This run uses the IHP SG13G2 PDK with a modified .lib file. The gates' delay, capacitance and power values were changed, so the results differ from those of the original IHP SG13G2. The other PDK files (.lef, .gds, wire RC) are unchanged.

## config.mk

```make
export PLATFORM = ihp-sg13g2
export DESIGN_NAME = uart_line_assembler_flat
export DESIGN_NICKNAME = d
export VERILOG_FILES = /design/src/rtl/uart_line_assembler_pkg.sv /design/src/rtl/uart_line_assembler_if.sv /design/src/rtl/uart_line_assembler_buf.sv /design/src/rtl/uart_line_assembler.sv /design/src/flat_wrapper.sv
export SDC_FILE = /design/constraint.sdc
export NUM_CORES = 1
export LEC_CHECK = 0
export ABC_CLOCK_PERIOD_IN_PS = 3550
export BUFFER_PORTS_ARGS = -buffer_cell sg13g2_buf_2
export CORE_MARGIN = 25
export CORE_UTILIZATION = 25
export DETAILED_ROUTE_END_ITERATION = 7
export GPL_ROUTABILITY_DRIVEN = 1
export LIB_FILES = /design/modified/sg13g2_stdcell_typ_1p20V_25C.lib
export PLACE_DENSITY = 0.43
export SYNTH_ARGS = -nofsm -noshare
export SYNTH_HDL_FRONTEND = slang
export SYNTH_SLANG_ARGS = --single-unit
```

## constraint.sdc

```tcl
create_clock -name clk -period 3.55 [get_ports clk]
set_clock_uncertainty 0.15 [all_clocks]
set_input_delay 0.355 -clock clk [delete_from_list [all_inputs] [get_ports clk]]
set_output_delay 0.355 -clock clk [all_outputs]
set_load 0.05 [all_outputs]
```

## src/rtl/uart_line_assembler_pkg.sv

```systemverilog
// uart_line_assembler shared definitions.
// ASCII codes, FSM states and a width helper.
package uart_line_assembler_pkg;

  localparam logic [7:0] CHR_CR    = 8'h0D;
  localparam logic [7:0] CHR_LF    = 8'h0A;
  localparam logic [7:0] CHR_BS    = 8'h08;
  localparam logic [7:0] CHR_DEL   = 8'h7F;
  localparam logic [7:0] CHR_SP    = 8'h20;
  localparam logic [7:0] CHR_TILDE = 8'h7E;

  typedef enum logic {
    S_FILL = 1'b0,
    S_HOLD = 1'b1
  } state_t;

  // Number of bits needed to write v in binary.
  function automatic int bit_count(input int v);
    int n;
    int x;
    n = 0;
    x = v;
    while (x > 0) begin
      n++;
      x = x >> 1;
    end
    return n;
  endfunction

endpackage

```

## src/rtl/uart_line_assembler_if.sv

```systemverilog
// Byte stream in, held line and read port out.
// master = uart_rx/consumer side, slave = assembler.
interface uart_line_assembler_if #(
  parameter int MAX_LEN = 64
);
  import uart_line_assembler_pkg::*;

  localparam int LEN_W = bit_count(MAX_LEN);
  localparam int AW    = bit_count(MAX_LEN - 1);

  logic             rx_ready;
  logic [7:0]       rx_data;
  logic             line_valid;
  logic [LEN_W-1:0] line_len;
  logic             line_overflow;
  logic             line_ack;
  logic [AW-1:0]    rd_addr;
  logic [7:0]       rd_data;
  logic [7:0]       drop_cnt;

  modport master (
    output rx_ready, rx_data, line_ack, rd_addr,
    input  line_valid, line_len, line_overflow,
    input  rd_data, drop_cnt
  );

  modport slave (
    input  rx_ready, rx_data, line_ack, rd_addr,
    output line_valid, line_len, line_overflow,
    output rd_data, drop_cnt
  );

endinterface

```

## src/rtl/uart_line_assembler_buf.sv

```systemverilog
// Line buffer: one write port, one registered read port.
// A read of the address being written returns the old byte.
module uart_line_assembler_buf #(
  parameter int DEPTH = 64,
  parameter int AW    = 6
) (
  input  logic          clk,
  input  logic          rst,
  input  logic          we,
  input  logic [AW-1:0] waddr,
  input  logic [7:0]    wdata,
  input  logic [AW-1:0] raddr,
  output logic [7:0]    rdata
);

  logic [7:0] mem [DEPTH];

  always_ff @(posedge clk) begin
    if (we)
      mem[waddr] <= wdata;
  end

  always_ff @(posedge clk) begin
    if (rst)
      rdata <= 8'h00;
    else
      rdata <= mem[raddr];
  end

endmodule

```

## src/rtl/uart_line_assembler.sv

```systemverilog
// Edits the uart_rx byte stream into a line and
// holds it until the consumer acknowledges.
module uart_line_assembler
  import uart_line_assembler_pkg::*;
#(
  parameter int MAX_LEN = 64
) (
  input logic                  clk,
  input logic                  rst,
  uart_line_assembler_if.slave bus
);

  localparam int LEN_W = bit_count(MAX_LEN);
  localparam int AW    = bit_count(MAX_LEN - 1);
  localparam logic [LEN_W-1:0] FULL = LEN_W'(MAX_LEN);

  state_t           state;
  logic [LEN_W-1:0] len;
  logic             valid_q;
  logic             ovf_q;
  logic [7:0]       drop_q;

  logic printable;
  logic is_bs;
  logic is_term;
  logic wr_en;

  assign printable = (bus.rx_data >= CHR_SP) &&
                     (bus.rx_data <= CHR_TILDE);
  assign is_bs     = (bus.rx_data == CHR_BS) ||
                     (bus.rx_data == CHR_DEL);
  assign is_term   = (bus.rx_data == CHR_CR) ||
                     (bus.rx_data == CHR_LF);
  assign wr_en     = (state == S_FILL) && bus.rx_ready &&
                     printable && (len < FULL);

  uart_line_assembler_buf #(
    .DEPTH (MAX_LEN),
    .AW    (AW)
  ) u_buf (
    .clk   (clk),
    .rst   (rst),
    .we    (wr_en),
    .waddr (len[AW-1:0]),
    .wdata (bus.rx_data),
    .raddr (bus.rd_addr),
    .rdata (bus.rd_data)
  );

  always_ff @(posedge clk) begin
    if (rst) begin
      state   <= S_FILL;
      len     <= '0;
      valid_q <= 1'b0;
      ovf_q   <= 1'b0;
      drop_q  <= 8'h00;
    end else begin
      unique case (state)
        S_FILL: begin
          if (bus.rx_ready) begin
            unique case (1'b1)
              printable: begin
                if (len < FULL)
                  len <= len + LEN_W'(1);
                else
                  ovf_q <= 1'b1;
              end
              is_bs: begin
                if (len != '0)
                  len <= len - LEN_W'(1);
              end
              is_term: begin
                if (len != '0) begin
                  state   <= S_HOLD;
                  valid_q <= 1'b1;
                end
              end
              default: ;
            endcase
          end
        end
        S_HOLD: begin
          // Strobes here are lost; count them even on the ack cycle.
          if (bus.rx_ready && drop_q != 8'hFF)
            drop_q <= drop_q + 8'd1;
          if (bus.line_ack) begin
            state   <= S_FILL;
            len     <= '0;
            ovf_q   <= 1'b0;
            valid_q <= 1'b0;
          end
        end
        default: ;
      endcase
    end
  end

  assign bus.line_valid    = valid_q;
  assign bus.line_len      = len;
  assign bus.line_overflow = ovf_q;
  assign bus.drop_cnt      = drop_q;

endmodule
```

## src/flat_wrapper.sv

```systemverilog
// flat-port wrapper written by rule: the top's interface ports become plain ports
module uart_line_assembler_flat import uart_line_assembler_pkg::*;
#(
  parameter int MAX_LEN = 64
)
  (clk, rst, bus_rx_ready, bus_rx_data, bus_line_ack, bus_rd_addr, bus_line_valid, bus_line_len, bus_line_overflow, bus_rd_data, bus_drop_cnt);
  uart_line_assembler_if #(.MAX_LEN(MAX_LEN)) bus_i ();
  input logic clk;
  input logic rst;
  input wire logic [$bits(bus_i.rx_ready)-1:0] bus_rx_ready;
  input wire logic [$bits(bus_i.rx_data)-1:0] bus_rx_data;
  input wire logic [$bits(bus_i.line_ack)-1:0] bus_line_ack;
  input wire logic [$bits(bus_i.rd_addr)-1:0] bus_rd_addr;
  output wire logic [$bits(bus_i.line_valid)-1:0] bus_line_valid;
  output wire logic [$bits(bus_i.line_len)-1:0] bus_line_len;
  output wire logic [$bits(bus_i.line_overflow)-1:0] bus_line_overflow;
  output wire logic [$bits(bus_i.rd_data)-1:0] bus_rd_data;
  output wire logic [$bits(bus_i.drop_cnt)-1:0] bus_drop_cnt;
  assign bus_i.rx_ready = bus_rx_ready;
  assign bus_i.rx_data = bus_rx_data;
  assign bus_i.line_ack = bus_line_ack;
  assign bus_i.rd_addr = bus_rd_addr;
  assign bus_line_valid = bus_i.line_valid;
  assign bus_line_len = bus_i.line_len;
  assign bus_line_overflow = bus_i.line_overflow;
  assign bus_rd_data = bus_i.rd_data;
  assign bus_drop_cnt = bus_i.drop_cnt;
  uart_line_assembler #(.MAX_LEN(MAX_LEN)) u_core (.clk(clk), .rst(rst), .bus(bus_i));
endmodule
```

## ihp-sg13g2_excerpts/config.mk

```make
# Some lines of ihp-sg13g2/config.mk
# A value set with ?= is a default, which the design's own settings replace.
export DONT_USE_CELLS += \
sg13g2_lgcp_1 \
sg13g2_sighold \
sg13g2_slgcp_1 \
sg13g2_dfrbp_2
export MIN_ROUTING_LAYER    ?= Metal2
export MAX_ROUTING_LAYER    ?= Metal5
```

## ihp-sg13g2_excerpts/tech.lef

```lef
# Some lines of ihp-sg13g2/lef/sg13g2_tech.lef
LAYER Metal1
  TYPE ROUTING ;
  DIRECTION HORIZONTAL ;
  PITCH 0.42 ;
  WIDTH 0.16 ;
END Metal1
LAYER Metal2
  TYPE ROUTING ;
  DIRECTION VERTICAL ;
  PITCH 0.48 ;
  WIDTH 0.20 ;
END Metal2
LAYER Metal3
  TYPE ROUTING ;
  DIRECTION HORIZONTAL ;
  PITCH 0.42 ;
  WIDTH 0.20 ;
END Metal3
LAYER Metal4
  TYPE ROUTING ;
  DIRECTION VERTICAL ;
  PITCH 0.48 ;
  WIDTH 0.20 ;
END Metal4
LAYER Metal5
  TYPE ROUTING ;
  DIRECTION HORIZONTAL ;
  PITCH 0.42 ;
  WIDTH 0.20 ;
END Metal5
# Some lines of ihp-sg13g2/lef/sg13g2_stdcell.lef
SITE CoreSite
  CLASS CORE ;
  SIZE 0.48 BY 3.78 ;
END CoreSite
```

## ihp-sg13g2_excerpts/setRC.tcl

```tcl
# Some lines of ihp-sg13g2/setRC.tcl
# Resistance in kohm and capacitance in pF, per um of wire. Final timing uses extracted values instead.
set_layer_rc -layer Metal2 -resistance 2.53519E-03 -capacitance 1.69121E-04
set_layer_rc -layer Metal3 -resistance 1.54329E-03 -capacitance 1.82832E-04
set_layer_rc -layer Metal4 -resistance 6.31424E-04 -capacitance 1.66454E-04
set_layer_rc -layer Metal5 -resistance 6.84051E-04 -capacitance 8.57431E-05
set_wire_rc -signal -resistance 2.07259E-03 -capacitance 1.73072E-04
set_wire_rc -clock -resistance 2.48603E-03 -capacitance 1.44812E-04
```

## ihp-sg13g2_excerpts/modified/cells.lib

```liberty
/* modified .lib: these are not the original PDK's values */
/* An excerpt, not the whole library; the values are the modified ones that the flow read. Cells:
   for some kinds of gate, the type with the most total area after synthesis of the first run. Some
   cells of the worst setup path after layout of the first run are included. Some of that path's
   arcs have their delay table, with only the index points near the path's slews and loads. Of an
   arc's conditions, only those that set its delay on the path are kept. Further tables are
   examples, with their first few index points only. Everything else is left out. */
/* /design/modified/sg13g2_stdcell_typ_1p20V_25C.lib (modified) */
library (sg13g2_stdcell_typ_1p20V_25C) {
  delay_model : table_lookup;
  capacitive_load_unit (1,pf);
  leakage_power_unit : "1pW";
  time_unit : "1ns";
  voltage_unit : "1V";
  nom_voltage : 1.2;
  power_lut_template (POWER_7x7ds1) {
    variable_1 : input_transition_time;
    variable_2 : total_output_net_capacitance;
  }
  lu_table_template (TIMING_DELAY_7x7ds1) {
    variable_1 : input_net_transition;
    variable_2 : total_output_net_capacitance;
  }
  power_lut_template (passive_POWER_7x1ds1) {
    variable_1 : input_transition_time;
  }
  cell (sg13g2_a22oi_1) {
    area : 10.8486;
    cell_leakage_power : 131.922;
    pin (Y) {
      direction : "output";
      function : "!((A1*A2)+(B1*B2))";
      timing () {
        related_pin : "A1";
        timing_sense : negative_unate;
        timing_type : combinational;
        cell_rise (TIMING_DELAY_7x7ds1) {
          index_1 ("0.0186, 0.0966, 0.174");
          index_2 ("0.001, 0.0234");
          values ( \
            "0.0784092, 0.269047", \
            "0.118941, 0.317341", \
            "0.143043, 0.35754" \
          );
        }
      }
    }
    pin (A1) {
      direction : "input";
      capacitance : 0.00307257;
      rise_capacitance : 0.00304976;
      fall_capacitance : 0.00309538;
    }
    pin (A2) {
      direction : "input";
      capacitance : 0.00306473;
      rise_capacitance : 0.00311559;
      fall_capacitance : 0.00301389;
    }
    pin (B1) {
      direction : "input";
      capacitance : 0.00300749;
      rise_capacitance : 0.0031433;
      fall_capacitance : 0.00287169;
    }
    pin (B2) {
      direction : "input";
      capacitance : 0.00298524;
      rise_capacitance : 0.003048;
      fall_capacitance : 0.00292248;
    }
  }
  cell (sg13g2_and2_1) {
    area : 9.072;
    cell_leakage_power : 74.3094;
    pin (X) {
      direction : "output";
      function : "(A*B)";
      timing () {
        related_pin : "A";
        timing_sense : positive_unate;
        timing_type : combinational;
        cell_rise (TIMING_DELAY_7x7ds1) {
          index_1 ("0.0186, 0.0966, 0.174");
          index_2 ("0.001, 0.0234");
          values ( \
            "0.0709383, 0.144538", \
            "0.105381, 0.180022", \
            "0.127984, 0.203509" \
          );
        }
      }
    }
    pin (A) {
      direction : "input";
      capacitance : 0.00236458;
      rise_capacitance : 0.00236626;
      fall_capacitance : 0.00236289;
    }
    pin (B) {
      direction : "input";
      capacitance : 0.00235859;
      rise_capacitance : 0.00240823;
      fall_capacitance : 0.00230895;
    }
  }
  cell (sg13g2_buf_2) {
    area : 9.072;
    pin (X) {
      direction : "output";
      function : "A";
      timing () {
        related_pin : "A";
        timing_sense : positive_unate;
        timing_type : combinational;
        cell_fall (TIMING_DELAY_7x7ds1) {
          index_1 ("0.3294, 0.6408");
          index_2 ("0.0468, 0.078");
          values ( \
            "0.323016, 0.373874", \
            "0.401118, 0.453381" \
          );
        }
      }
    }
    pin (A) {
      direction : "input";
      capacitance : 0.00277642;
      rise_capacitance : 0.00282278;
      fall_capacitance : 0.00273005;
    }
  }
  cell (sg13g2_buf_4) {
    area : 14.5152;
    cell_leakage_power : 175.424;
    pin (X) {
      direction : "output";
      function : "A";
      internal_power () {
        related_pin : "A";
        rise_power (POWER_7x7ds1) {
          index_1 ("0.0186, 0.0966");
          index_2 ("0.001, 0.0936, 0.156");
          values ( \
            "0.0159653, 0.0175415, 0.0176669", \
            "0.0157314, 0.0168306, 0.0171022" \
          );
        }
      }
    }
    pin (A) {
      direction : "input";
      capacitance : 0.00392428;
      rise_capacitance : 0.00409075;
      fall_capacitance : 0.00375782;
    }
  }
  cell (sg13g2_dfrbpq_1) {
    area : 48.9888;
    cell_leakage_power : 331.835;
    pin (Q) {
      direction : "output";
      function : "IQ";
      timing () {
        related_pin : "CLK";
        timing_sense : non_unate;
        timing_type : rising_edge;
        cell_rise (TIMING_DELAY_7x7ds1) {
          index_1 ("0.0186, 0.0966");
          index_2 ("0.001, 0.0234, 0.039");
          values ( \
            "0.182885, 0.259221, 0.3099", \
            "0.226843, 0.303851, 0.354667" \
          );
        }
      }
    }
    pin (CLK) {
      direction : "input";
      capacitance : 0.00390525;
      rise_capacitance : 0.00418678;
      fall_capacitance : 0.00357679;
      internal_power () {
        rise_power (passive_POWER_7x1ds1) {
          index_1 ("0.0186, 0.0966, 0.174");
          values ( \
            "0.00817463, 0.00788877, 0.00790831" \
          );
        }
      }
    }
    pin (D) {
      direction : "input";
      capacitance : 0.00200166;
      rise_capacitance : 0.00198744;
      fall_capacitance : 0.00201591;
    }
    pin (RESET_B) {
      direction : "input";
      capacitance : 0.00717219;
      rise_capacitance : 0.00718619;
      fall_capacitance : 0.00716052;
    }
    ff (IQ,IQN) {
      clear : "RESET_B'";
      clocked_on : "CLK";
      next_state : "D";
    }
  }
  cell (sg13g2_inv_1) {
    area : 5.4432;
    cell_leakage_power : 69.3035;
    pin (Y) {
      direction : "output";
      function : "!(A)";
      timing () {
        related_pin : "A";
        timing_sense : negative_unate;
        timing_type : combinational;
        cell_rise (TIMING_DELAY_7x7ds1) {
          index_1 ("0.0186, 0.0966, 0.174");
          index_2 ("0.001, 0.0234");
          values ( \
            "0.037839, 0.15621", \
            "0.0732935, 0.234377", \
            "0.0910051, 0.296295" \
          );
        }
      }
    }
    pin (A) {
      direction : "input";
      capacitance : 0.00295347;
      rise_capacitance : 0.00300678;
      fall_capacitance : 0.00290018;
    }
  }
  cell (sg13g2_mux2_1) {
    area : 18.144;
    cell_leakage_power : 273.436;
    pin (X) {
      direction : "output";
      function : "(!S*A0)+(S*A1)";
      timing () {
        related_pin : "S";
        timing_sense : negative_unate;
        timing_type : combinational;
        when : "(A0 * !A1)";
        cell_fall (TIMING_DELAY_7x7ds1) {
          index_1 ("0.3294, 0.6408");
          index_2 ("0.001, 0.0234");
          values ( \
            "0.27749, 0.359306", \
            "0.332837, 0.414683" \
          );
        }
      }
      internal_power () {
        related_pin : "S";
        rise_power (POWER_7x7ds1) {
          index_1 ("0.0186, 0.0966, 0.174");
          index_2 ("0.001, 0.0234, 0.039");
          values ( \
            "0.00490146, 0.00510698, 0.00512183", \
            "0.00485213, 0.00504723, 0.00507877", \
            "0.00483528, 0.00499215, 0.00502542" \
          );
        }
      }
    }
    pin (A0) {
      direction : "input";
      capacitance : 0.00305861;
      rise_capacitance : 0.00310531;
      fall_capacitance : 0.00301189;
    }
    pin (A1) {
      direction : "input";
      capacitance : 0.00317307;
      rise_capacitance : 0.00321959;
      fall_capacitance : 0.00312655;
    }
    pin (S) {
      direction : "input";
      capacitance : 0.00555534;
      rise_capacitance : 0.00560625;
      fall_capacitance : 0.00550443;
    }
  }
  cell (sg13g2_nand2_1) {
    area : 7.2576;
    cell_leakage_power : 60.1217;
    pin (Y) {
      direction : "output";
      function : "!(A*B)";
    }
    pin (A) {
      direction : "input";
      capacitance : 0.00291479;
      rise_capacitance : 0.00295692;
      fall_capacitance : 0.00287266;
    }
    pin (B) {
      direction : "input";
      capacitance : 0.0030079;
      rise_capacitance : 0.00312699;
      fall_capacitance : 0.0028888;
    }
  }
  cell (sg13g2_nand2b_1) {
    area : 9.072;
    pin (Y) {
      direction : "output";
      function : "!(!A_N*B)";
      timing () {
        related_pin : "B";
        timing_sense : negative_unate;
        timing_type : combinational;
        cell_fall (TIMING_DELAY_7x7ds1) {
          index_1 ("0.0186, 0.0966, 0.174");
          index_2 ("0.0234, 0.039, 0.0648");
          values ( \
            "0.145757, 0.216108, 0.332258", \
            "0.184763, 0.256132, 0.372762", \
            "0.218714, 0.293639, 0.411906" \
          );
        }
      }
    }
    pin (A_N) {
      direction : "input";
      capacitance : 0.0022646;
      rise_capacitance : 0.00229482;
      fall_capacitance : 0.00223438;
    }
    pin (B) {
      direction : "input";
      capacitance : 0.00305562;
      rise_capacitance : 0.00317515;
      fall_capacitance : 0.00293611;
    }
  }
  cell (sg13g2_nor2_2) {
    area : 10.8864;
    pin (Y) {
      direction : "output";
      function : "!(A+B)";
      timing () {
        related_pin : "B";
        timing_sense : negative_unate;
        timing_type : combinational;
        cell_rise (TIMING_DELAY_7x7ds1) {
          index_1 ("0.174, 0.3294");
          index_2 ("0.001, 0.0234");
          values ( \
            "0.070225, 0.182623", \
            "0.0867754, 0.231647" \
          );
        }
      }
    }
    pin (A) {
      direction : "input";
      capacitance : 0.00551315;
      rise_capacitance : 0.00546972;
      fall_capacitance : 0.00555659;
    }
    pin (B) {
      direction : "input";
      capacitance : 0.0053241;
      rise_capacitance : 0.00546356;
      fall_capacitance : 0.00518463;
    }
  }
  cell (sg13g2_nor2b_1) {
    area : 9.072;
    cell_leakage_power : 118.535;
    pin (Y) {
      direction : "output";
      function : "!(A+!B_N)";
    }
    pin (A) {
      direction : "input";
      capacitance : 0.00277731;
      rise_capacitance : 0.00284751;
      fall_capacitance : 0.0027071;
    }
    pin (B_N) {
      direction : "input";
      capacitance : 0.00215263;
      rise_capacitance : 0.00218132;
      fall_capacitance : 0.00212395;
    }
  }
  cell (sg13g2_nor3_1) {
    area : 9.072;
    pin (Y) {
      direction : "output";
      function : "!(A+B+C)";
      timing () {
        related_pin : "A";
        timing_sense : negative_unate;
        timing_type : combinational;
        cell_rise (TIMING_DELAY_7x7ds1) {
          index_1 ("0.0186, 0.0966, 0.174");
          index_2 ("0.001, 0.0234");
          values ( \
            "0.0867463, 0.31143", \
            "0.115644, 0.342372", \
            "0.133194, 0.366892" \
          );
        }
      }
    }
    pin (A) {
      direction : "input";
      capacitance : 0.00286043;
      rise_capacitance : 0.00282162;
      fall_capacitance : 0.00289923;
    }
    pin (B) {
      direction : "input";
      capacitance : 0.00287115;
      rise_capacitance : 0.00286202;
      fall_capacitance : 0.00288029;
    }
    pin (C) {
      direction : "input";
      capacitance : 0.00275382;
      rise_capacitance : 0.00282737;
      fall_capacitance : 0.00268027;
    }
  }
  cell (sg13g2_o21ai_1) {
    area : 9.072;
    cell_leakage_power : 92.4472;
    pin (Y) {
      direction : "output";
      function : "!((A1+A2)*B1)";
      timing () {
        related_pin : "A1";
        timing_sense : negative_unate;
        timing_type : combinational;
        cell_rise (TIMING_DELAY_7x7ds1) {
          index_1 ("0.0186, 0.0966");
          index_2 ("0.001, 0.0234, 0.039");
          values ( \
            "0.122988, 0.411474, 0.609011", \
            "0.175441, 0.471099, 0.669156" \
          );
        }
      }
    }
    pin (A1) {
      direction : "input";
      capacitance : 0.00384357;
      rise_capacitance : 0.00394917;
      fall_capacitance : 0.00373797;
    }
    pin (A2) {
      direction : "input";
      capacitance : 0.00380828;
      rise_capacitance : 0.0040214;
      fall_capacitance : 0.00359517;
    }
    pin (B1) {
      direction : "input";
      capacitance : 0.00365898;
      rise_capacitance : 0.00376157;
      fall_capacitance : 0.00355639;
    }
  }
  cell (sg13g2_or2_1) {
    area : 9.072;
    cell_leakage_power : 89.6181;
    pin (X) {
      direction : "output";
      function : "(A+B)";
      timing () {
        related_pin : "A";
        timing_sense : positive_unate;
        timing_type : combinational;
        cell_rise (TIMING_DELAY_7x7ds1) {
          index_1 ("0.0186, 0.0966, 0.174");
          index_2 ("0.001, 0.0234, 0.039");
          values ( \
            "0.06764, 0.146809, 0.198929", \
            "0.112236, 0.192034, 0.244217", \
            "0.140996, 0.221837, 0.273971" \
          );
        }
      }
    }
    pin (A) {
      direction : "input";
      capacitance : 0.00234531;
      rise_capacitance : 0.00233634;
      fall_capacitance : 0.00235428;
    }
    pin (B) {
      direction : "input";
      capacitance : 0.00218226;
      rise_capacitance : 0.00223151;
      fall_capacitance : 0.00213301;
    }
  }
  cell (sg13g2_tiehi) {
    area : 7.2576;
    cell_leakage_power : 42.9689;
    pin (L_HI) {
      direction : "output";
      function : "1";
    }
  }
  cell (sg13g2_xor2_1) {
    area : 14.5152;
    cell_leakage_power : 142.309;
    pin (X) {
      direction : "output";
      function : "(A^B)";
      timing () {
        related_pin : "A";
        timing_sense : non_unate;
        timing_type : combinational;
        cell_rise (TIMING_DELAY_7x7ds1) {
          index_1 ("0.0186, 0.0966, 0.174");
          index_2 ("0.001, 0.0234");
          values ( \
            "0.106294, 0.345107", \
            "0.158085, 0.405018", \
            "0.189779, 0.45545" \
          );
        }
      }
    }
    pin (A) {
      direction : "input";
      capacitance : 0.00568782;
      rise_capacitance : 0.00575551;
      fall_capacitance : 0.00562011;
    }
    pin (B) {
      direction : "input";
      capacitance : 0.00508425;
      rise_capacitance : 0.0051646;
      fall_capacitance : 0.00500391;
    }
  }
}
```

Results with the modified .lib:
; The excerpt's cells in the synthesized netlist of the first run
[synth_cells_by_type]
columns = cell_type, n, total_area_um2
row1 = dfrbpq_1, 538, 26356.0
row2 = mux2_1, 437, 7928.9
row3 = buf_4, 74, 1074.1
row4 = o21ai_1, 53, 480.8
row5 = a22oi_1, 44, 477.3
row6 = buf_2, 48, 435.5
row7 = nor2b_1, 48, 435.5
row8 = nand2_1, 58, 420.9
row9 = nor3_1, 43, 390.1
row10 = and2_1, 35, 317.5
row11 = nand2b_1, 18, 163.3
row12 = nor2_2, 12, 130.6
row13 = xor2_1, 6, 87.1
row14 = or2_1, 7, 63.5
row15 = inv_1, 11, 59.9
row16 = tiehi, 1, 7.3
row17 = other types (20), 367, 7292.1
row18 = all cells, 1800, 46120.4

; Worst setup path after layout of the first run, arc by arc
; With extracted wires. A load is pins plus wire; the timer also models wire resistance, so a delay can differ from the table's value at that load.
[layout_path_start]
path_kind = input to register
port_arrival_ns = 0.3550
[layout_path_arcs]
columns = cell_type, arc, edge_in_out, wire_delay_in_ns, input_slew_ns, fanout, output_load_pF, arc_delay_ns, t_out_ns
row1 = dlygate4sd3_1, A -> X, rise -> rise, 0.0000, 0.0001, 1, 0.0083, 0.5197, 0.8747
row2 = buf_2, A -> X, rise -> rise, 0.0001, 0.0769, 2, 0.0088, 0.1385, 1.0134
row3 = nand2b_1, B -> Y, rise -> fall, 0.0001, 0.0455, 5, 0.0320, 0.1979, 1.2113
row4 = nor2_2, B -> Y, fall -> rise, 0.0007, 0.2098, 4, 0.0176, 0.1629, 1.3750
row5 = nand3b_1, C -> Y, rise -> fall, 0.0002, 0.1364, 5, 0.0432, 0.3948, 1.7699
row6 = buf_2, A -> X, fall -> fall, 0.0021, 0.4223, 8, 0.0604, 0.3674, 2.1393
row7 = nor3_1, A -> Y, fall -> rise, 0.0004, 0.1544, 1, 0.0028, 0.1473, 2.2870
row8 = buf_1, A -> X, rise -> rise, 0.0000, 0.1332, 8, 0.1003, 0.5332, 2.8202
row9 = mux2_1, S -> X, rise -> fall, 0.0088, 0.5917, 1, 0.0061, 0.3428, 3.1718
[layout_capture]
arrival_ns = 3.1719
t_required_ns = 3.7991
setup_slack_ns = 0.6272

Results with the modified .lib:
==> results of run 1 <==
==> path summary, 6_finish.rpt <==
path	start	endpoint	cells past startpoint
setup / recovery	bus_rx_ready	u_core.u_buf.mem[42][3]	9
hold / removal	bus_rx_data[4]	u_core.bus.line_valid	4
setup reg to reg	u_core.bus.line_len[4]	u_core.u_buf.mem[17][6]	5
hold reg to reg	u_core.u_buf.mem[48][7]	u_core.u_buf.mem[48][7]	1
==> state kept, by name (all words and copies together) (netlist names) <==
register,cells
u_core.u_buf.mem,512
u_core.bus.drop_cnt,8
u_core.u_buf.rdata,8
u_core.bus.line_overflow,1
u_core.bus.line_len,7
u_core.state,1
u_core.bus.line_valid,1
==> power breakdown <==
group          internal, mW  switching, mW  total (mW)
registers              6.17         0.0469        6.22
clock network          3.53           2.28        5.81
logic                 0.174          0.376       0.551
==> cell families after synthesis <==
kind of cell           synth area share
AO/OA/AOI/OAI                    0.0256
buffers and inverters            0.0552
flip-flops                        0.571
XOR/XNOR                        0.00346
multiplexers                      0.279
other                          0.000157
AND/OR/NAND/NOR                  0.0649
==> cell usage after synthesis (all sizes together) (5+ instances only) <==
cell    number
or2          7
nor3        45
nand2b      20
nand2       59
o21ai       53
nand4       11
dfrbpq     538
mux4       130
nand3b       5
nor2b       48
and2        35
a21oi       20
xnor2        5
inv         13
buf        216
mux2       437
nor2        59
xor2         6
nor4         7
a22oi       44
nand3       26
==> critical path, cell delays in order <==
cell           delay [ns]
dlygate4sd3_1        0.52
buf_2                0.14
nand2b_1             0.20
nor2_2               0.16
nand3b_1             0.39
buf_2                0.37
nor3_1               0.15
buf_1                0.53
mux2_1               0.34
==> per-layer routing <==
layer / vias to the layer above / track usage
Metal1: 7835 / -
Metal2: 7050 / 0.135
Metal3: 142 / 0.103
Metal4: 6 / 0.000324
Metal5: - / 0.000220
==> final cells by class <==
type / count / area [sq um] / area share
multi-input combinational: 1032 / 17200 / 0.318
sequential: 538 / 26400 / 0.487
timing repair buffer: 256 / 2150 / 0.0398
inverter: 13 / 74.4 / 0.00137
clock inverter: 1 / 18.1 / 0.000335
tie: 538 / 3900 / 0.0721
clock buffer: 97 / 4400 / 0.0813
==> timing repair <==
action	CTS	global route
gates resized for setup	0	0
hold buffers	4	0
endpoints found under the hold margin	7	0
==> metrics by stage <==
step	util	worst slack (ns)	area, sq um
final	0.296	0.627	54100
after global routing	0.296	0.517	54100
after CTS	0.296	0.729	54100
after detailed placement	0.271	0.137	49600
after global placement	0.271	0.165	49600
after floorplan	-	1.38	50000
==> flow_summary_export.csv, run 1 <==
group,metric,value,unit
worst_setup_path,path_max_fanout,8,
synth,synth_area,46100,sq um
global_route,gr-usage-all-layers,0.0589,
floorplanning,initial_utilization,0.252,
cts,clock_latency,0.55,ns
finish,diodes,0,
sta,finalMaxSlewViolations,0,
worst_setup_path,rrSetupSlack,0.77,ns
cts,clk_path_buf_depth,3,
power,power,12.6,mW
worst_setup_path,cp.arrival,3.17,ns
run_status,violations,"fanout limit",
worst_setup_path,start_kind,"input pin",
floorplanning,fp.coreArea,183000,sq um
placed_design,post-dp-hpwl,79.0,mm
route,drc,0,
route,drt_wl_total,104,mm
synth,synth_area_leaders,"dfrbpq_1, mux2_1, mux4_1",
finish,mostFrequentLayoutCells,"dfrbpq_1, tiehi, mux2_1",
synth,yosysTopAreaCell,"dfrbpq_1",
synth,synth_cell_type_count,36,
cts,h-tree-depth,4,
sta,rsz0062_at_grt,"no",
sta,worstMarginPinSlew,0.650,ns
cts,cts.clk_slew.worst_paths,0.04,ns
finish,nets,2482,
finish,fill_cells,11700,
route,wl_metal4,954,um
floorplanning,fp.dieW,480,um
route,wl_per_cell,42.2,um
route,firstDrtPassIters,4,
global_route,grt_pass1_vias,16900,
sta,setup_tns,0,ns
global_route,antenna_found_initial,2,
run,drv_cap,0,
route,dr_wl_metal3,50.0,mm
sta,clock.fmax,342,MHz
cts,cts.sinks,538,
synth,avgSynthCellArea,25.6,sq um
global_route,grt_max_degree,17,
synth,synth_seq_cells,538,
placed_design,place_congestion,0.489,
route,drt-metal2-wl,53.3,mm
finish,drive_gt1_frac,0.0792,
cts,root_buffer,"buf_16",
global_route,overflow,0,
route,num_vias,15000,
sta,hold_viol,0,
finish,stdcell_count,2475,
min_path,min_path_type,"in -> reg",
cts,postCtsSetupRepairBufs,0,
floorplanning,rows,113,
sta,setup_viol,0,
route,vias_per_cell,6.07,
synth,synth.top_cell.area_share,0.571,
sta,period_needed,2.92,ns
floorplanning,tap-cell-count,0,
worst_setup_path,end_kind,"register",
power,p_per_area,232,nW/um^2
run_status,status,"finished, violations left",
cts,cts_tree,"done",
sta,hold_ws,0.0937,ns
route,ant_nets,0,
synth,synth_warnings,1,
synth,synth-seq-area-share,0.571,
worst_setup_path,crit_type,"in -> reg",
route,drtIter0Drc,687,
floorplanning,io_pins,43,
power,max-vdd-ir-drop,3850,uV
placed_design,io_buffer_count,42,
finish,synthToLayoutAreaGrowth,17.3,%
placed_design,dp_cells,2373,
sta,drv_fanout,1,
sta,period_share,0.823,
floorplanning,dieArea,230000,sq um
worst_setup_path,cp_data_required_time,3.80,ns
global_route,grt_pass1_wl,148,mm
floorplanning,die_y,480,um
power,leakagePower,6210,nW
cts,cts_made_buffers,85,
synth,netlist_instances,1800,
synth,synthFlopType,"dfrbpq_1",
route,highest_layer,"Metal5",
sta,relSlewSlack,0.741,
No activity file was read; power rests on OpenSTA's default activity.
==> inputs of run 2 (changes only) <==
Settings changed: ABC_CLOCK_PERIOD_IN_PS 3550 to 2400, PLACE_DENSITY 0.43 to 0.45.
Clock period 3.55 ns to 2.4 ns, I/O delays scaled along.
Results with the modified .lib:
==> run 2 against run 1 <==
Effect of this change: the run still ends with fanout limit unresolved; die area did not move; core utilization rose by 1.6 points; sequential share of layout area fell by 2.5 points; design area rose by 5.3%; critical path type unchanged.
==> flow_summary_export.csv, run 2 (synthesis gave the netlist of run 1 again) <==
group,metric,value,unit
worst_setup_path,crit_path_frequent_cell,"buf_8",
sta,setup_viol,0,
sta,drv_fanout,1,
finish,drive_gt1_frac,0.124,
global_route,gr-usage-all-layers,0.0602,
floorplanning,rows,113,
floorplanning,io_pins,43,
global_route,grt_pass1_vias,17600,
sta,finalMaxSlewViolations,0,
worst_setup_path,end_kind,"register",
worst_setup_path,critPathTopFamily,"buffers and inverters",
finish,largest_reg_flops,512,
cts,cts.sinks,538,
worst_setup_path,r2r_end,"u_core.u_buf.mem[46][0]",
power,p_per_area,328,nW/um^2
worst_setup_path,rrSetupSlack,0.17,ns
global_route,grt_use_metal3,0.104,
finish,synthToLayoutAreaGrowth,23.6,%
global_route,grt_max_degree,17,
global_route,grt_pass1_wl,152,mm
placed_design,place_area,52400,sq um
floorplanning,initial_utilization,0.252,
route,wl_per_cell,40.8,um
finish,diodes,0,
sta,relSlewSlack,0.718,
power,leakagePower,6100,nW
route,num_vias,15600,
sta,worstMarginPinSlew,0.707,ns
global_route,grt_util_metal2,0.138,
route,drc,0,
global_route,overflow,0,
cts,clock_latency,0.55,ns
min_path,min-delay-start,"bus_rx_data[5]",
placed_design,dp_cells,2506,
floorplanning,fp.coreArea,183000,sq um
route,firstDrtPassIters,5,
cts,clk_path_buf_depth,3,
cts,cts_tree,"done",
floorplanning,die_y,480,um
power,max-vdd-ir-drop,4710,uV
worst_setup_path,path_max_fanout,8,
cts,cts.clk_slew.worst_paths,0.04,ns
sta,clock.fmax,425,MHz
cts,root_buffer,"buf_16",
run_status,status,"finished, violations left",
placed_design,post-dp-hpwl,82.1,mm
worst_setup_path,path_cells,"dlygate4sd3_1 > and4_1 > a221oi_1 > buf_2 > nand3b_1 > buf_8 > or2_2 > buf_4 > nor2_2 > buf_8 > mux2_1",
worst_setup_path,cp_data_required_time,2.65,ns
worst_setup_path,crit_type,"in -> reg",
cts,h-tree-depth,4,
run,drv_cap,0,
min_path,whs_path_depth,3,
route,vias_per_cell,5.98,
worst_setup_path,r2r_start,"u_core.state",
finish,largest-register,"u_core.u_buf.mem",
floorplanning,dieArea,230000,sq um
sta,hold_viol,0,
placed_design,place_congestion,0.497,
worst_setup_path,start_kind,"input pin",
sta,period_share,0.981,
route,drtIter0Drc,716,
global_route,top_usage_layer,"Metal2",
floorplanning,fp.dieW,480,um
sta,rsz0062_at_grt,"no",
route,ant_nets,0,
worst_setup_path,cp.arrival,2.60,ns
finish,stdcell_count,2611,
worst_setup_path,slowest_stage,"dlygate4sd3_1",
finish,utilization,0.311,
global_route,grt_util_metal4,0.00196,
placed_design,io_buffer_count,42,
worst_setup_path,max_stage_delay,0.56,ns
finish,design_area,57000,sq um
min_path,holdPathEnd,"u_core.u_buf.mem[4][5]",
power,power,18.7,mW
finish,mostFrequentLayoutCells,"dfrbpq_1, tiehi, mux2_1",
worst_setup_path,r2r_cells,9,
worst_setup_path,cp.buffers_inverters,5,
route,drt_wl_total,107,mm
floorplanning,tap-cell-count,0,
run_status,violations,"fanout limit",
cts,cts_made_buffers,85,
global_route,antenna_found_initial,2,
min_path,min_path_type,"in -> reg",
sta,period_needed,2.36,ns
finish,nets,2618,
## run 2: changes by cell type in the layout (fill, tap and decap cells not counted), sizes merged
cell / before / now
dlygate4sd3: 4 / 7
buf: 349 / 482
## run 2: where the power goes
| part | internal, mW | total, mW | switching (mW) |
|---|---|---|---|
| logic | 0.324 | 0.887 | 0.562 |
| registers | 9.13 | 9.21 | 0.0795 |
| clock network | 5.22 | 8.62 | 3.39 |
| total | 14.7 | 18.7 | 4.04 |
## run 2: worst register-to-register path, stage by stage (launching register included)
cell      delay (ns)
dfrbpq_1        0.26
nand2b_1        0.23
nor2_2          0.15
nand3b_1        0.18
buf_8           0.18
or2_2           0.23
buf_4           0.19
nor2_2          0.09
buf_8           0.19
mux2_1          0.22
## run 2: how the worst max path moves through the flow
stage	start	end	slack (ns)	depth (start not counted)
after global routing	u_core.state	u_core.u_buf.mem[54][1]	0.003	9
after CTS	bus_rx_data[4]	u_core.u_buf.mem[14][0]	0.03	11
after detailed placement	bus_rd_addr[1]	u_core.u_buf.rdata[6]	-0.51	9
after floorplan	bus_rx_data[5]	u_core.u_buf.mem[63][5]	0.35	11
final	bus_rx_data[4]	u_core.u_buf.mem[46][0]	0.04	11
after global placement	bus_rd_addr[1]	u_core.u_buf.rdata[2]	-0.53	9
## run 2: metal layers
metal / share of wire / wire length (um)
Metal5: 0 / 0
Metal4: 0.014 / 1520
Metal2: 0.51 / 54600
Metal3: 0.47 / 50400
## run 2: layout make-up
type	count	area, sq um
Clock inverter	1	18.1
Clock buffer	97	4400
Multi-Input combinational cell	1032	17200
Tie cell	538	3900
Inverter	13	74.4
Timing Repair Buffer	392	5030
Sequential cell	538	26400
Fill cell	11600	126000
## run 2: per-stage QoR
step / setup TNS, ns / setup WS, ns / hold WS [ns]
4_1_cts: 0 / 0.0256 / 0.0223
6_report: 0 / 0.0447 / 0.115
3_5_place_dp: -7.70 / -0.508 / 0.160
5_1_grt: 0 / 0.00346 / 0.0508
2_1_floorplan: 0 / 0.348 / 0.146
3_3_place_gp: -6.42 / -0.525 / 0.157
## run 2: repair_timing
| action | CTS | global route |
|---|---|---|
| hold endpoints to repair | 15 | 0 |
| hold buffers | 7 | 0 |
| endpoints found under the setup margin | 0 | 71 |
| setup buffers | 0 | 1 |
| resized for setup | 0 | 6 |
==> inputs of run 3 (changes only) <==
Settings changed: CTS_BUF_LIST set to sg13g2_buf_8.
Results with the modified .lib:
==> run 3 against run 2 <==
Effect of this change: the flow still finishes with violations (fanout limit); routed wire length down 0.28%; largest power group unchanged; die area unchanged; critical path type unchanged; sequential share of layout area up 1.7 points; via count down 0.29%; non-clock buffer count up 3; flip-flop and latch count unchanged.
==> flow_summary_export.csv, run 3 (synthesis gave the netlist of run 1 again) <==
group,metric,value,unit
cts,clk_path_buf_depth,3,
worst_setup_path,cp.arrival,2.68,ns
floorplanning,die_y,480,um
sta,period_needed,2.35,ns
worst_setup_path,path_max_fanout,8,
sta,setup_tns,0,ns
cts,clock_latency,0.62,ns
floorplanning,io_pins,43,
floorplanning,tap-cell-count,0,
finish,largest-register,"u_core.u_buf.mem",
power,max-vdd-ir-drop,3910,uV
placed_design,dp_cells,2506,
worst_setup_path,end_kind,"register",
worst_setup_path,crit_type,"in -> reg",
sta,hold_ws,0.0556,ns
worst_setup_path,cp_data_required_time,2.72,ns
route,drtIter0Drc,701,
cts,cts.sinks,538,
global_route,overflow,0,
worst_setup_path,path_cells,"dlygate4sd3_1 > buf_2 > and4_1 > a221oi_1 > buf_2 > nand3b_1 > buf_8 > or2_2 > buf_4 > nor2_2 > buf_8 > mux2_1",
worst_setup_path,start_kind,"input pin",
sta,finalMaxSlewViolations,0,
run_status,violations,"fanout limit",
route,num_vias,15600,
placed_design,io_buffer_count,42,
floorplanning,fp.dieW,480,um
finish,stdcell_count,2620,
cts,h-tree-depth,4,
global_route,grt_pass1_wl,152,mm
global_route,gr-usage-all-layers,0.0600,
power,p_per_area,284,nW/um^2
finish,drive_gt1_frac,0.126,
global_route,grt_max_degree,17,
power,power,15.6,mW
placed_design,place_congestion,0.497,
sta,setup_viol,0,
floorplanning,initial_utilization,0.252,
sta,clock.fmax,425,MHz
cts,root_buffer,"buf_8",
min_path,min_path_type,"in -> reg",
finish,nets,2622,
floorplanning,fp.coreArea,183000,sq um
power,leakagePower,6160,nW
worst_setup_path,slowest_stage,"dlygate4sd3_1",
route,drt_wl_total,106,mm
sta,drv_fanout,1,
placed_design,post-dp-hpwl,82.1,mm
route,vias_per_cell,5.94,
finish,largest_reg_flops,512,
sta,setup_slack,0.0474,ns
finish,synthToLayoutAreaGrowth,19.3,%
route,ant_nets,0,
route,wl_per_cell,40.5,um
placed_design,place_ws,-0.508,ns
sta,worstMarginPinSlew,0.666,ns
route,drc,0,
route,firstDrtPassIters,5,
sta,hold_viol,0,
floorplanning,dieArea,230000,sq um
global_route,grt_pass1_vias,17500,
floorplanning,rows,113,
cts,cts.clk_slew.worst_paths,0.06,ns
worst_setup_path,max_stage_delay,0.53,ns
sta,period_share,0.980,
finish,diodes,0,
sta,rsz0062_at_grt,"no",
global_route,antenna_found_initial,3,
cts,cts_made_buffers,86,
sta,relSlewSlack,0.735,
cts,cts_tree,"done",
finish,mostFrequentLayoutCells,"dfrbpq_1, tiehi, mux2_1",
run,drv_cap,0,
run_status,status,"finished, violations left",
-- run 3: final timing paths --
| path | startpoint | end | slack [ns] | depth (start not counted) |
|---|---|---|---|---|
| hold reg to reg | u_core.u_buf.mem[14][7] | u_core.u_buf.mem[14][7] | 0.17 | 1 |
| setup / recovery | bus_rx_data[4] | u_core.u_buf.mem[54][1] | 0.05 | 12 |
| setup reg to reg | u_core.state | u_core.u_buf.mem[54][1] | 0.21 | 9 |
| hold / removal | bus_rx_data[2] | u_core.u_buf.mem[10][2] | 0.06 | 3 |
-- run 3: routing by layer --
layer / wire length [um] / GRT usage / share of wire / vias to the layer above
Metal5: 50 / 0 / 0.00047 / -
Metal4: 1580 / 0.00193 / 0.015 / 4
Metal3: 50300 / 0.105 / 0.47 / 153
Metal2: 54200 / 0.136 / 0.51 / 7261
Metal1: - / - / - / 8147
-- run 3: metrics by stage --
stage               area [sq um]   util
CTS                        55000  0.300
global placement           52400  0.286
global route               55000  0.301
finish                     55000  0.301
detailed placement         52400  0.286
floorplan                  50000      -
-- run 3: layout make-up --
cell class                 count  area (sq um)
timing repair buffer         395          5090
clock inverter                 5          38.1
multi-input combinational   1032         17200
fill                       11800        128000
inverter                      13          74.4
tie                          538          3900
clock buffer                  99          2340
sequential                   538         26400
-- run 3: repair_timing --
item,in CTS,in global routing
hold endpoints to repair,29,1
endpoints found under the setup margin,0,67
setup buffers,0,1
hold buffers,10,1
gates resized for setup,0,9
-- run 3: where the power goes --
group	total, mW	internal [mW]	switching (mW)
registers	9.17	9.09	0.0811
logic	0.890	0.326	0.563
clock network	5.58	2.70	2.87
-- run 3: worst max-delay path: cells and delay by family --
| kind | cells | cell delay [ns] |
|---|---|---|
| muxes | 1 | 0.21 |
| buffers and inverters | 6 | 1.46 |
| and+or+nand+nor | 4 | 0.59 |
| AOI/OAI and AO/OA | 1 | 0.18 |
